===== src/rtl/agc_pkg.sv =====
// rtl/agc_pkg.sv - shared state type, constants and helpers for the AGC gain loop
package agc_pkg;

    typedef enum logic [1:0] {
        ST_IDLE   = 2'd0,
        ST_SYNC   = 2'd1,
        ST_SETTLE = 2'd2,
        ST_TRACK  = 2'd3
    } agc_state_t;

    localparam int SETTLE_CNT_W = 16;
    localparam int STEP_SMALL   = 1;

    function automatic int clamp_int(input int v, input int lo, input int hi);
        if (v < lo) begin
            return lo;
        end
        if (v > hi) begin
            return hi;
        end
        return v;
    endfunction

endpackage


===== src/rtl/agc_gain_ctrl.sv =====
// rtl/agc_gain_ctrl.sv - AGC loop: compares RMS against a dead-band and steps the PGA gain code
module agc_gain_ctrl
    import agc_pkg::*;
#(
    parameter int WIDTH          = 16,
    parameter int GAIN_BITS      = 6,
    parameter int GAIN_MIN       = 0,
    parameter int GAIN_MAX       = 63,
    parameter int GAIN_INIT      = 32,
    parameter int STEP_BIG       = 4,
    parameter int SETTLE_SAMPLES = 256
) (
    input  logic                 clk,
    input  logic                 reset_n,
    input  logic [WIDTH-1:0]     rms_TDATA,
    input  logic                 rms_TVALID,
    input  logic                 enable,
    input  logic [WIDTH-1:0]     target_rms,
    input  logic [WIDTH-1:0]     hyst,
    output logic [GAIN_BITS-1:0] gain_TDATA,
    output logic                 gain_TVALID,
    input  logic                 gain_TREADY,
    output logic                 at_min,
    output logic                 at_max,
    output logic                 locked
);

    localparam logic [SETTLE_CNT_W-1:0] SETTLE_LOAD = SETTLE_CNT_W'(SETTLE_SAMPLES);
    localparam logic [GAIN_BITS-1:0]    GAIN_RST    = GAIN_BITS'(GAIN_INIT);

    agc_state_t                state_q, state_d;
    logic [GAIN_BITS-1:0]      gain_q, gain_d;
    logic                      valid_q, valid_d;
    logic [SETTLE_CNT_W-1:0]   cnt_q, cnt_d;
    logic                      locked_q, locked_d;

    logic [WIDTH:0]            rms_w, hi_w, lo_w, twice_w;
    int                        cand;
    logic [GAIN_BITS-1:0]      track_gain;
    logic                      track_change;

    always_ff @(posedge clk or negedge reset_n) begin
        if (!reset_n) begin
            state_q  <= ST_IDLE;
            gain_q   <= GAIN_RST;
            valid_q  <= 1'b0;
            cnt_q    <= '0;
            locked_q <= 1'b0;
        end else begin
            state_q  <= state_d;
            gain_q   <= gain_d;
            valid_q  <= valid_d;
            cnt_q    <= cnt_d;
            locked_q <= locked_d;
        end
    end

    // Thresholds carry one extra bit so target+hyst and 2*target never wrap.
    always_comb begin
        rms_w   = {1'b0, rms_TDATA};
        hi_w    = {1'b0, target_rms} + {1'b0, hyst};
        lo_w    = (target_rms >= hyst) ? ({1'b0, target_rms} - {1'b0, hyst}) : '0;
        twice_w = {target_rms, 1'b0};

        if (rms_w > twice_w) begin
            cand = int'(gain_q) - STEP_BIG;
        end else if (rms_w > hi_w) begin
            cand = int'(gain_q) - STEP_SMALL;
        end else if (rms_w < lo_w) begin
            cand = int'(gain_q) + STEP_SMALL;
        end else begin
            cand = int'(gain_q);
        end

        track_gain   = GAIN_BITS'(clamp_int(cand, GAIN_MIN, GAIN_MAX));
        track_change = (track_gain != gain_q);
    end

    always_comb begin
        state_d  = state_q;
        gain_d   = gain_q;
        valid_d  = valid_q;
        cnt_d    = cnt_q;
        locked_d = locked_q;

        case (state_q)
            ST_IDLE: begin
                if (enable) begin
                    state_d = ST_SYNC;
                    valid_d = 1'b1;
                end
            end
            // An offered code is never withdrawn; enable is only honoured after the handshake.
            ST_SYNC: begin
                if (gain_TREADY) begin
                    valid_d = 1'b0;
                    if (!enable) begin
                        state_d = ST_IDLE;
                    end else if (SETTLE_LOAD == '0) begin
                        state_d = ST_TRACK;
                    end else begin
                        state_d = ST_SETTLE;
                        cnt_d   = SETTLE_LOAD;
                    end
                end
            end
            ST_SETTLE: begin
                if (!enable) begin
                    state_d = ST_IDLE;
                    cnt_d   = '0;
                end else if (rms_TVALID) begin
                    if (cnt_q <= SETTLE_CNT_W'(1)) begin
                        cnt_d   = '0;
                        state_d = ST_TRACK;
                    end else begin
                        cnt_d = cnt_q - SETTLE_CNT_W'(1);
                    end
                end
            end
            ST_TRACK: begin
                if (!enable) begin
                    state_d = ST_IDLE;
                end else if (rms_TVALID) begin
                    if (track_change) begin
                        gain_d  = track_gain;
                        state_d = ST_SYNC;
                        valid_d = 1'b1;
                    end else begin
                        locked_d = 1'b1;
                    end
                end
            end
            default: begin
                state_d = ST_IDLE;
                valid_d = 1'b0;
            end
        endcase

        if (state_d != ST_TRACK) begin
            locked_d = 1'b0;
        end
    end

    always_comb begin
        gain_TDATA  = gain_q;
        gain_TVALID = valid_q;
        at_min      = (gain_q == GAIN_BITS'(GAIN_MIN));
        at_max      = (gain_q == GAIN_BITS'(GAIN_MAX));
        locked      = locked_q;
    end

endmodule


===== config.mk =====
export PLATFORM = asap7
export DESIGN_NAME = agc_gain_ctrl
export DESIGN_NICKNAME = d
export VERILOG_FILES = /design/src/rtl/agc_pkg.sv /design/src/rtl/agc_gain_ctrl.sv
export SDC_FILE = /design/constraint.sdc
export NUM_CORES = 1
export LEC_CHECK = 0
export BUFFER_PORTS_ARGS = -buffer_cell BUFx4_ASAP7_75t_R
export CORE_MARGIN = 0.5
export CORE_UTILIZATION = 50
export CORNER = TC
export CTS_CLUSTER_DIAMETER = 40
export DETAILED_ROUTE_END_ITERATION = 8
export GPL_TIMING_DRIVEN = 0
export HOLD_SLACK_MARGIN = 15.0
export PLACE_DENSITY = 0.79
export REMOVE_ABC_BUFFERS = 1
export SYNTH_ARGS = -nofsm -noshare
export SYNTH_HDL_FRONTEND = slang
export SYNTH_SLANG_ARGS = --single-unit

===== constraint.sdc =====
# times in ps, capacitances in fF
create_clock -name clk -period 765 [get_ports clk]
set_input_delay 153 -clock clk [delete_from_list [all_inputs] [get_ports clk]]
set_output_delay 153 -clock clk [all_outputs]
set_load 5 [all_outputs]

==> impl_metrics.env, run 1 <==
export IMPL_status="finished, final reports clean"
export IMPL_area_growth_pct=8.92
export IMPL_grt_max_degree=27
export IMPL_synth_largest_area_cell="DFFASRHQNx1"
export IMPL_worstHoldStart="gain_TVALID$_DFFE_PN0P_"
export IMPL_cp_cell_sequence="BUFx4, INVx1, AND2x2, FAx1, AO21x1, AO211x2, AO31x2, OA211x2, AND3x1, XNOR2x2, OR5x1, AO21x2, AND2x4, AO31x2, OA211x2, OR5x1, OR2x2, OA211x2, OA22x2"
export IMPL_yosys_top_cells_area="DFFASRHQNx1, XNOR2x2, AO21x1"
export IMPL_fin_crit_ps=751
export IMPL_p_clk_share_pct=5.7
export IMPL_comb_power_share_pct=71.5
export IMPL_final_cell_mix="INVx1, BUFx4, AO21x1"
export IMPL_placed_area_sq_um=91.8
export IMPL_fin_nets=828
export IMPL_crit_top_cell="OA211x2"
export IMPL_clockBufferDepth=2
export IMPL_ys_types=48
export IMPL_io_buffers=62
export IMPL_viasPerCell=7.83
export IMPL_p_sw_mw=0.157
export IMPL_vdd_drop_max_mv=1.32
export IMPL_p_sw_share_pct=44.7
export IMPL_route_vias_total=6799
export IMPL_timing_final_ws_setup_ps=13.6
export IMPL_synth_ff_type="DFFASRHQNx1"
export IMPL_dp_slack_ps=-81.2
export IMPL_die_area_sq_um=197
export IMPL_pwr_share_seq_pct=22.8
export IMPL_p_total_mw=0.352
export IMPL_period_share_pct=98.2
export IMPL_grt_util_all_layers_pct=10.2
export IMPL_dp_hpwl_um=1390
export IMPL_yosys_warnings=1
export IMPL_initial_core_util_pct=50.7
export IMPL_ant_nets=0
export IMPL_p_per_area_nw_per_um2=3790
export IMPL_rsz0062_at_grt="false"
export IMPL_worst_slew_pin_slew_ps=109
export IMPL_worst_path_max_delay_cell="OR5x1"
export IMPL_route_detailed_drc=0
export IMPL_core_area_sq_um=168
export IMPL_crit_start="target_rms[0]"
export IMPL_finalSetupViolCount=0
export IMPL_cts_hold_buf=0
export IMPL_finalHoldViolations=0
export IMPL_ys_async_sr_fraction_pct=100
export IMPL_grt_first_pass_wirelength_um=2710
export IMPL_drt_iter0_drc=183
export IMPL_startpoint_type="input port"
export IMPL_drive_above_1_share_pct=44.0
export IMPL_ys_seq_area_share_pct=11.6
export IMPL_h_tree_depth=1
export IMPL_antenna_cells=0
export IMPL_tns_ps=0
export IMPL_maxCapViolCount=0
export IMPL_r2r_slack_ps=300
export IMPL_insertion_delay_ps=55
export IMPL_hold_path_class="flip-flop to flip-flop"
export IMPL_cts_tree="built"
export IMPL_clock_skew_ps=3.46
export IMPL_grt_ovfl_total=0
export IMPL_synth_seq_cells=26
export IMPL_cpPeakStageDelay_ps=64
export IMPL_cts_sinks=26
export IMPL_cp_max_fo=7
export IMPL_critPathKind="input port to flip-flop"
export IMPL_final_common_cell="INVx1"
export IMPL_worstPathRequired_ps=816
export IMPL_grt_pass1_vias=6008
export IMPL_wl_um=1690
export IMPL_syn_avg_cell_area_sq_um=0.119
export IMPL_netlist_area_leader_share_pct=11.6
export IMPL_cts_root_buffer="BUFx4"
export IMPL_dieHeight_um=14.0
export IMPL_intPower_mw=0.194
export IMPL_leakage_nw=69.5
export IMPL_r2r_start="gain_TDATA[2]$_DFFE_PN0P_"
export IMPL_finalMaxSlewViolations=0
export IMPL_ioPinCount=63
export IMPL_path_buf_inv=2
export IMPL_slew_headroom_pct=66.1
export IMPL_critical_path_endpoint_type="flip-flop"
export IMPL_routedWlPerCell_um=1.95
export IMPL_firstDrtPassIters=4
export IMPL_rows=48
export IMPL_crit_arrival_ps=802
export IMPL_fin_area_sq_um=92.7
export IMPL_path_delay_family="compound AO/OA/AOI/OAI gates"
export IMPL_clk_pin_slew_ps=27
export IMPL_fmax_mhz=1330
export IMPL_place_congestion=0.594
export IMPL_syn_inst=717
export IMPL_dieWidth_um=14.0
export IMPL_cts_buffers=3
export IMPL_syn_area_sq_um=85.1
[through the flow]
| step | utilization, % | std cells | hold slack (ps) |
|---|---|---|---|
| after detailed placement | 54.6 | 859 | 71.1 |
| after global routing | 55.2 | 868 | 73.4 |
| after CTS | 54.9 | 863 | 70.7 |
| after floorplan | - | 701 | 67.9 |
| after global placement | 54.6 | 859 | 71.6 |
| final | 55.2 | 868 | 70.3 |
[worst reg2reg max path, stage by stage (launching register included)]
cell,delay (ps)
DFFASRHQNx1,105
OR4x1,51
INVx1,18
AND3x1,33
AND3x4,40
NOR2x1,15
OA211x2,38
OR5x1,64
OR2x2,35
OA211x2,38
OA22x2,27
[logic make-up (layout without fill, tap and decap cells)]
logic type	count (synthesis)	after routing	synth area share (%)
and+or+nand+nor	238	238	26.2
AOI/OAI and AO/OA	248	249	37.1
adders and majority gates	26	26	4.18
other	1	26	0.0514
DFF	26	26	11.6
xor gates and xnor gates	70	70	13.3
buffers and inverters	108	137	7.67
[area by class of cell]
cell class | count | area (sq um)
clock inverters | 1 | 0.0729
flip-flops and latches | 26 | 9.86
clock buffers | 3 | 0.306
inverters | 67 | 2.95
multi-input cells | 583 | 68.9
fillers | 936 | 75.2
repair buffers | 66 | 6.68
well taps | 96 | 2.80
tie cells | 26 | 1.14
[per-layer routing]
| layer | vias up | GRT usage [%] | wire, um |
|---|---|---|---|
| M4 | 41 | 0.628 | 119 |
| M1 | 2668 | - | - |
| M6 | 0 | 0 | 0 |
| M2 | 3765 | 25.3 | 671 |
| M7 | - | 0 | 0 |
| M3 | 325 | 22.2 | 878 |
| M5 | 0 | 0.907 | 20 |
[worst paths after layout]
check / depth (start not counted) / end
max in group asynchronous: 1 / gain_TDATA[5]$_DFFE_PN1P_
setup / recovery: 19 / gain_TDATA[5]$_DFFE_PN1P_
setup reg to reg: 10 / gain_TDATA[5]$_DFFE_PN1P_
min in group asynchronous: 1 / cnt_q[4]$_DFFE_PN0P_
hold reg to reg: 3 / gain_TVALID$_DFFE_PN0P_
hold / removal: 3 / gain_TVALID$_DFFE_PN0P_
[cell usage after synthesis (4+ instances only)]
| master | instances |
|---|---|
| AO21x1 | 60 |
| OA211x2 | 17 |
| AOI21x1 | 15 |
| AND3x1 | 36 |
| BUFx6f | 4 |
| AO32x1 | 9 |
| AND4x1 | 11 |
| XNOR2x2 | 47 |
| AND2x2 | 52 |
| AO222x2 | 4 |
| NAND3x1 | 6 |
| OR3x1 | 20 |
| OAI21x1 | 16 |
| BUFx2 | 23 |
| MAJx2 | 24 |
| BUFx4f | 4 |
| INVx1 | 67 |
| NAND2x1 | 45 |
| AOI211x1 | 6 |
| AO211x2 | 4 |
| AOI22x1 | 11 |
| OA22x2 | 8 |
| BUFx3 | 10 |
| OR2x2 | 19 |
| AO22x1 | 12 |
| AO221x1 | 11 |
| AO31x2 | 20 |
| AO21x2 | 4 |
| XOR2x2 | 19 |
| NOR3x1 | 6 |
| DFFASRHQNx1 | 26 |
| NOR2x1 | 25 |
| XNOR2x1 | 4 |
| OR4x1 | 10 |
| OA21x2 | 40 |
[power by group through the flow]
stage	Sequential [mW]	Clock [mW]	Combinational [mW]
2_1_floorplan	0.0778	0	0.209
3_3_place_gp	0.0810	0	0.247
3_5_place_dp	0.0809	0	0.248
4_1_cts	0.0800	0.0204	0.249
5_1_grt	0.0815	0.0217	0.262
6_report	0.0801	0.0202	0.251
[state kept, by name, summed over array words and instances, names as in the netlist]
signal,cells
gain_TVALID,1
state_q,2
cnt_q,16
gain_TDATA,6
locked,1
[repair_timing]
action / CTS / global route
gates cloned: 0 / 1
endpoints found under the setup margin: 6 / 6
setup buffers: 0 / 4
gates resized for setup: 1 / 2
pin swaps: 1 / 1
(Power assumes the default switching activity.)
==> inputs of run 2 (changes only) <==
CELL_PAD_IN_SITES_DETAIL_PLACEMENT = 1   (was default)
CELL_PAD_IN_SITES_GLOBAL_PLACEMENT = 1   (was default)
CORE_UTILIZATION = 44   (was 50)
PLACE_DENSITY = 0.86   (was 0.79)
==> run 2 against run 1 <==
  * Total power increased by 0.63%
  * Global-route usage decreased by 0.18 points
  * Flip-flop and latch count unchanged
  * Final cell count increased by 0.46%
  * Sequential share of layout area about the same
  * Combinational power about the same
  * Clock power increased by 2%
  * Critical path type unchanged
  * Largest power group unchanged
==> impl_metrics.env, run 2 (synthesis results as in run 1) <==
export IMPL_area_growth_pct=8.96
export IMPL_critical_path_endpoint_type="flip-flop"
export IMPL_final_cell_mix="INVx1, BUFx4, AO21x1"
export IMPL_p_sw_mw=0.159
export IMPL_routedWlPerCell_um=2.15
export IMPL_worstHoldStart="gain_TVALID$_DFFE_PN0P_"
export IMPL_min_path_cells=3
export IMPL_drive_above_1_share_pct=44.0
export IMPL_crit_start="target_rms[0]"
export IMPL_finalMaxSlewViolations=0
export IMPL_cts_buffers=3
export IMPL_antenna_cells=0
export IMPL_clockBufferDepth=2
export IMPL_comb_power_share_pct=71.4
export IMPL_use_m2_pct=23.7
export IMPL_p_clk_share_pct=5.8
export IMPL_leakage_nw=69.4
export IMPL_cts_sinks=26
export IMPL_final_common_cell="INVx1"
export IMPL_slew_headroom_pct=64.8
export IMPL_h_tree_depth=1
export IMPL_route_vias_total=6826
export IMPL_viasPerCell=7.83
export IMPL_grt_max_degree=27
export IMPL_route_detailed_drc=0
export IMPL_maxCapViolCount=0
export IMPL_io_buffers=62
export IMPL_tns_ps=0
export IMPL_rsz0062_at_grt="false"
export IMPL_r2r_start="gain_TDATA[2]$_DFFE_PN0P_"
export IMPL_dp_hpwl_um=1550
export IMPL_fmax_mhz=1340
export IMPL_busiest_layer="M2"
export IMPL_vdd_drop_max_mv=1.39
export IMPL_cts_tree="built"
export IMPL_initial_core_util_pct=44.7
export IMPL_grt_util_all_layers_pct=10.1
export IMPL_startpoint_type="input port"
export IMPL_critPathKind="input port to flip-flop"
export IMPL_hold_path_class="flip-flop to flip-flop"
export IMPL_timing_final_ws_setup_ps=20.2
export IMPL_drt_iter0_drc=159
export IMPL_place_congestion=0.572
export IMPL_clock_skew_ps=3.14
export IMPL_p_sw_share_pct=45.0
export IMPL_crit_arrival_ps=797
export IMPL_pwr_share_seq_pct=22.8
export IMPL_grt_first_pass_wirelength_um=3030
export IMPL_core_area_sq_um=190
export IMPL_worstPathRequired_ps=818
export IMPL_rows=51
export IMPL_gr_usage_m4_pct=0.791
export IMPL_finalSetupViolCount=0
export IMPL_largest_register="cnt_q"
export IMPL_largest_reg_flops=16
export IMPL_period_share_pct=97.4
export IMPL_worst_slew_pin_slew_ps=113
export IMPL_dieWidth_um=14.9
export IMPL_grt_pass1_vias=6497
export IMPL_p_total_mw=0.354
export IMPL_finalHoldViolations=0
export IMPL_grt_ovfl_total=0
export IMPL_p_per_area_nw_per_um2=3810
export IMPL_dp_slack_ps=-88.7
export IMPL_insertion_delay_ps=56
export IMPL_clk_pin_slew_ps=29
export IMPL_reg2regPathDepth=10
export IMPL_dieHeight_um=14.9
export IMPL_cts_root_buffer="BUFx4"
export IMPL_ioPinCount=63
export IMPL_hold_ws_ps=70.0
export IMPL_ant_nets=0
export IMPL_cp_max_fo=7
export IMPL_grtUsagem3_pct=22.4
export IMPL_firstDrtPassIters=4
export IMPL_final_core_util_pct=48.7
export IMPL_fin_crit_ps=745
export IMPL_status="finished, final reports clean"
export IMPL_wl_um=1880
export IMPL_die_area_sq_um=222
export IMPL_intPower_mw=0.194
export IMPL_fin_nets=826
run 2: repair_timing:
action                                 in CTS  in global routing
gates resized for setup                     1                  2
pin swaps                                   1                  0
setup buffers                               2                  1
endpoints found under the hold margin       0                  0
hold buffers                                0                  0
setup endpoints to repair                   6                  4
run 2: worst paths after layout:
path,slack (ps),end
max in group asynchronous,621,gain_TDATA[5]$_DFFE_PN1P_
min,70,gain_TVALID$_DFFE_PN0P_
max reg2reg,303,gain_TDATA[5]$_DFFE_PN1P_
max,20,gain_TDATA[5]$_DFFE_PN1P_
min in group asynchronous,101,cnt_q[4]$_DFFE_PN0P_
min reg2reg,70,gain_TVALID$_DFFE_PN0P_
run 2: power by group through the flow:
| stage | sequential [mW] | clock [mW] | combinational, mW |
|---|---|---|---|
| 2_1_floorplan | 0.0778 | 0 | 0.209 |
| 3_3_place_gp | 0.0812 | 0 | 0.248 |
| 3_5_place_dp | 0.0816 | 0 | 0.251 |
| 4_1_cts | 0.0805 | 0.0209 | 0.252 |
| 5_1_grt | 0.0822 | 0.0221 | 0.264 |
| 6_report | 0.0806 | 0.0207 | 0.253 |
run 2: critical path: stages:
cell     delay, ps
BUFx4           26
INVx1           15
AND2x2          25
FAx1            43
AO21x1          30
AO211x2         39
AO31x2          39
OA211x2         34
AND3x1          32
XNOR2x2         37
OR5x1           46
AO21x2          38
AND2x4          26
AO31x2          21
OA211x2         31
OR5x1           58
OR2x2           33
OA211x2         39
OA22x2          27
run 2: final cells by class:
class                   instances  area, sq um
tie cells                      26         1.14
repair buffers                 65         6.65
fillers                      1341         97.6
clock inverters                 1       0.0729
inverters                      67         2.95
well taps                     102         2.97
flip-flops and latches         26         9.86
clock buffers                   3        0.306
multi-input cells             582         68.8
run 2: through the flow:
step	instance area, sq um	std cells
global route	92.8	872
CTS	92.6	871
finish	92.8	872
detailed placement	91.9	865
floorplan	82.6	701
global placement	91.9	865
run 2: routing by layer:
layer  vias to the layer above  wire [um]
M7                           -          0
M6                           0          0
M5                           0         23
M4                          36         99
M3                         257       1000
M2                        3869        752
M1                        2664          -
==> inputs of run 3 (changes only) <==
BUFFER_PORTS_ARGS = default   (was -buffer_cell BUFx4_ASAP7_75t_R)
CORE_UTILIZATION = 46   (was 44)
DONT_BUFFER_PORTS = 1   (was default)
PLACE_DENSITY = 0.85   (was 0.86)
==> run 3 against run 2 <==
  * Non-clock buffer count decreased by 65
  * Global-route usage increased by 0.77 points
  * Final area decreased by 7.4%
  * Hold slack got worse by 1.8 ps
  * Count of clock-buffer cells in the layout unchanged
  * Register-to-register slack got worse by 55 ps
  * Worst setup slack got worse by 4.3 ps
  * Core utilization decreased by 1.8 points
  * Flip-flop and latch count unchanged
  * Via count decreased by 3.9%
  * Combinational power decreased by 9.1%
  * Critical path type unchanged
  * Critical endpoint is now gain_TDATA[2]$_DFFE_PN0P_
  * Largest power group unchanged
==> impl_metrics.env, run 3 (synthesis results as in run 1) <==
export IMPL_status="finished, final reports clean"
export IMPL_cts_sinks=26
export IMPL_hold_path_class="input port to async pin"
export IMPL_route_m4_wl_um=148
export IMPL_startpoint_type="input port"
export IMPL_cts_root_buffer="BUFx4"
export IMPL_critical_path_endpoint_type="flip-flop"
export IMPL_grt_pass1_vias=6332
export IMPL_period_share_pct=97.9
export IMPL_cp_max_fo=11
export IMPL_grt_first_pass_wirelength_um=3050
export IMPL_initial_core_util_pct=46.5
export IMPL_rows=50
export IMPL_p_per_area_nw_per_um2=3850
export IMPL_final_common_cell="INVx1"
export IMPL_post_layout_nonfiller_instances=805
export IMPL_viasPerCell=8.15
export IMPL_finalHoldViolations=0
export IMPL_routedWlPerCell_um=2.38
export IMPL_critPathKind="input port to flip-flop"
export IMPL_ioPinCount=63
export IMPL_dieHeight_um=14.6
export IMPL_grt_util_all_layers_pct=10.8
export IMPL_grt_ovfl_total=0
export IMPL_dieWidth_um=14.6
export IMPL_rsz0062_at_grt="false"
export IMPL_clk_pin_slew_ps=31
export IMPL_largest_register="cnt_q"
export IMPL_die_area_sq_um=213
export IMPL_drive_above_1_share_pct=38.7
export IMPL_ant_nets=0
export IMPL_h_tree_depth=1
export IMPL_drt_iter0_drc=194
export IMPL_m2_length_um=703
export IMPL_reg2regPathDepth=10
export IMPL_fin_nets=761
export IMPL_dr_wl_m3_um=1000
export IMPL_vdd_drop_max_mv=1.20
export IMPL_finalSetupViolCount=0
export IMPL_route_detailed_drc=0
export IMPL_dp_hpwl_um=1620
export IMPL_largest_reg_flops=16
export IMPL_fmax_mhz=1330
export IMPL_hold_ws_ps=68.2
export IMPL_route_vias_total=6560
export IMPL_slew_headroom_pct=66.0
export IMPL_firstDrtPassIters=4
export IMPL_io_buffers=0
export IMPL_post_place_cells=801
export IMPL_final_cell_mix="INVx1, AO21x1, AND2x2"
export IMPL_fin_crit_ps=749
export IMPL_worstPathRequired_ps=800
export IMPL_cts_buffers=3
export IMPL_clock_skew_ps=4.74
export IMPL_insertion_delay_ps=56
export IMPL_cts_tree="built"
export IMPL_postCtsSetupRepairBufs=0
export IMPL_core_area_sq_um=183
export IMPL_wl_um=1920
export IMPL_dp_slack_ps=-60.4
export IMPL_timing_final_ws_setup_ps=15.9
export IMPL_clockBufferDepth=2
export IMPL_antenna_cells=0
export IMPL_area_growth_pct=0.941
export IMPL_worst_slew_pin_slew_ps=109
export IMPL_maxCapViolCount=0
export IMPL_crit_arrival_ps=784
export IMPL_grt_max_degree=27
export IMPL_leakage_nw=60.3
export IMPL_place_congestion=0.593
export IMPL_finalMaxSlewViolations=0
## run 3: cell count changes in the layout (fill, tap and decap cells not counted)
cell / before / now
AND3x2: 0 / 1
AND3x4: 1 / 0
BUFx3: 2 / 0
INVx2: 1 / 0
BUFx4: 65 / 3
INVx1: 66 / 67
BUFx6f: 1 / 0
## run 3: repair_timing
item,CTS,global route
gates resized for setup,0,1
hold buffers,0,0
endpoints found under the setup margin,0,6
endpoints found under the hold margin,0,0
## run 3: report_power, final
part           switching (mW)  leakage [nW]  internal (mW)
sequential             0.0237          4.16         0.0568
combinational           0.111          55.7          0.118
clock                  0.0127         0.435        0.00773
## run 3: cell type report
type / instances / area (sq um)
Tie cell: 26 / 1.14
Clock inverter: 1 / 0.0729
Clock buffer: 3 / 0.306
Multi-Input combinational cell: 582 / 68.7
Inverter: 67 / 2.93
Tap cell: 100 / 2.92
Sequential cell: 26 / 9.86
Fill cell: 1263 / 97.0
## run 3: metal layers
layer  part of all wire [%]  vias to the layer above  GRT usage (%)
M1                        -                     2533              -
M2                       37                     3646           24.5
M3                       52                      326           23.9
M4                      7.7                       55           1.55
M5                      3.3                        0           1.95
M6                        0                        0              0
M7                        0                        -              0
## run 3: critical path, cell delays in order
cell and delay (ps):
INVx1 27, FAx1 86, INVx1 18, AO211x2 27, AO32x1 33, AO21x1 24, AO33x2 38, AOI221x1 17
AO211x2 30, AO221x1 29, AO21x2 34, AND3x2 53, NOR2x1 16, OA211x2 38, OR5x1 57, OAI21x1 52
AOI211x1 29, AOI21x1 17
## run 3: per-stage QoR
stage	utilization, %	TNS, ps	power (mW)	area, sq um
3_5_place_dp	46.7	-369	0.310	85.5
2_1_floorplan	-	0	0.287	82.6
5_1_grt	47.0	0	0.344	85.9
4_1_cts	47.0	0	0.330	85.9
6_report	47.0	0	0.331	85.9
3_3_place_gp	46.7	-274	0.304	85.5
## run 3: worst paths after layout
path | start | end | slack [ps]
max | target_rms[1] | gain_TDATA[2]$_DFFE_PN0P_ | 16
min reg2reg | state_q[1]$_DFF_PN0_ | gain_TVALID$_DFFE_PN0P_ | 70
min | reset_n | cnt_q[14]$_DFFE_PN0P_ | 68
max reg2reg | gain_TDATA[2]$_DFFE_PN0P_ | gain_TDATA[2]$_DFFE_PN0P_ | 248
min in group clk | state_q[1]$_DFF_PN0_ | gain_TVALID$_DFFE_PN0P_ | 70
max in group asynchronous | reset_n | gain_TDATA[5]$_DFFE_PN1P_ | 674
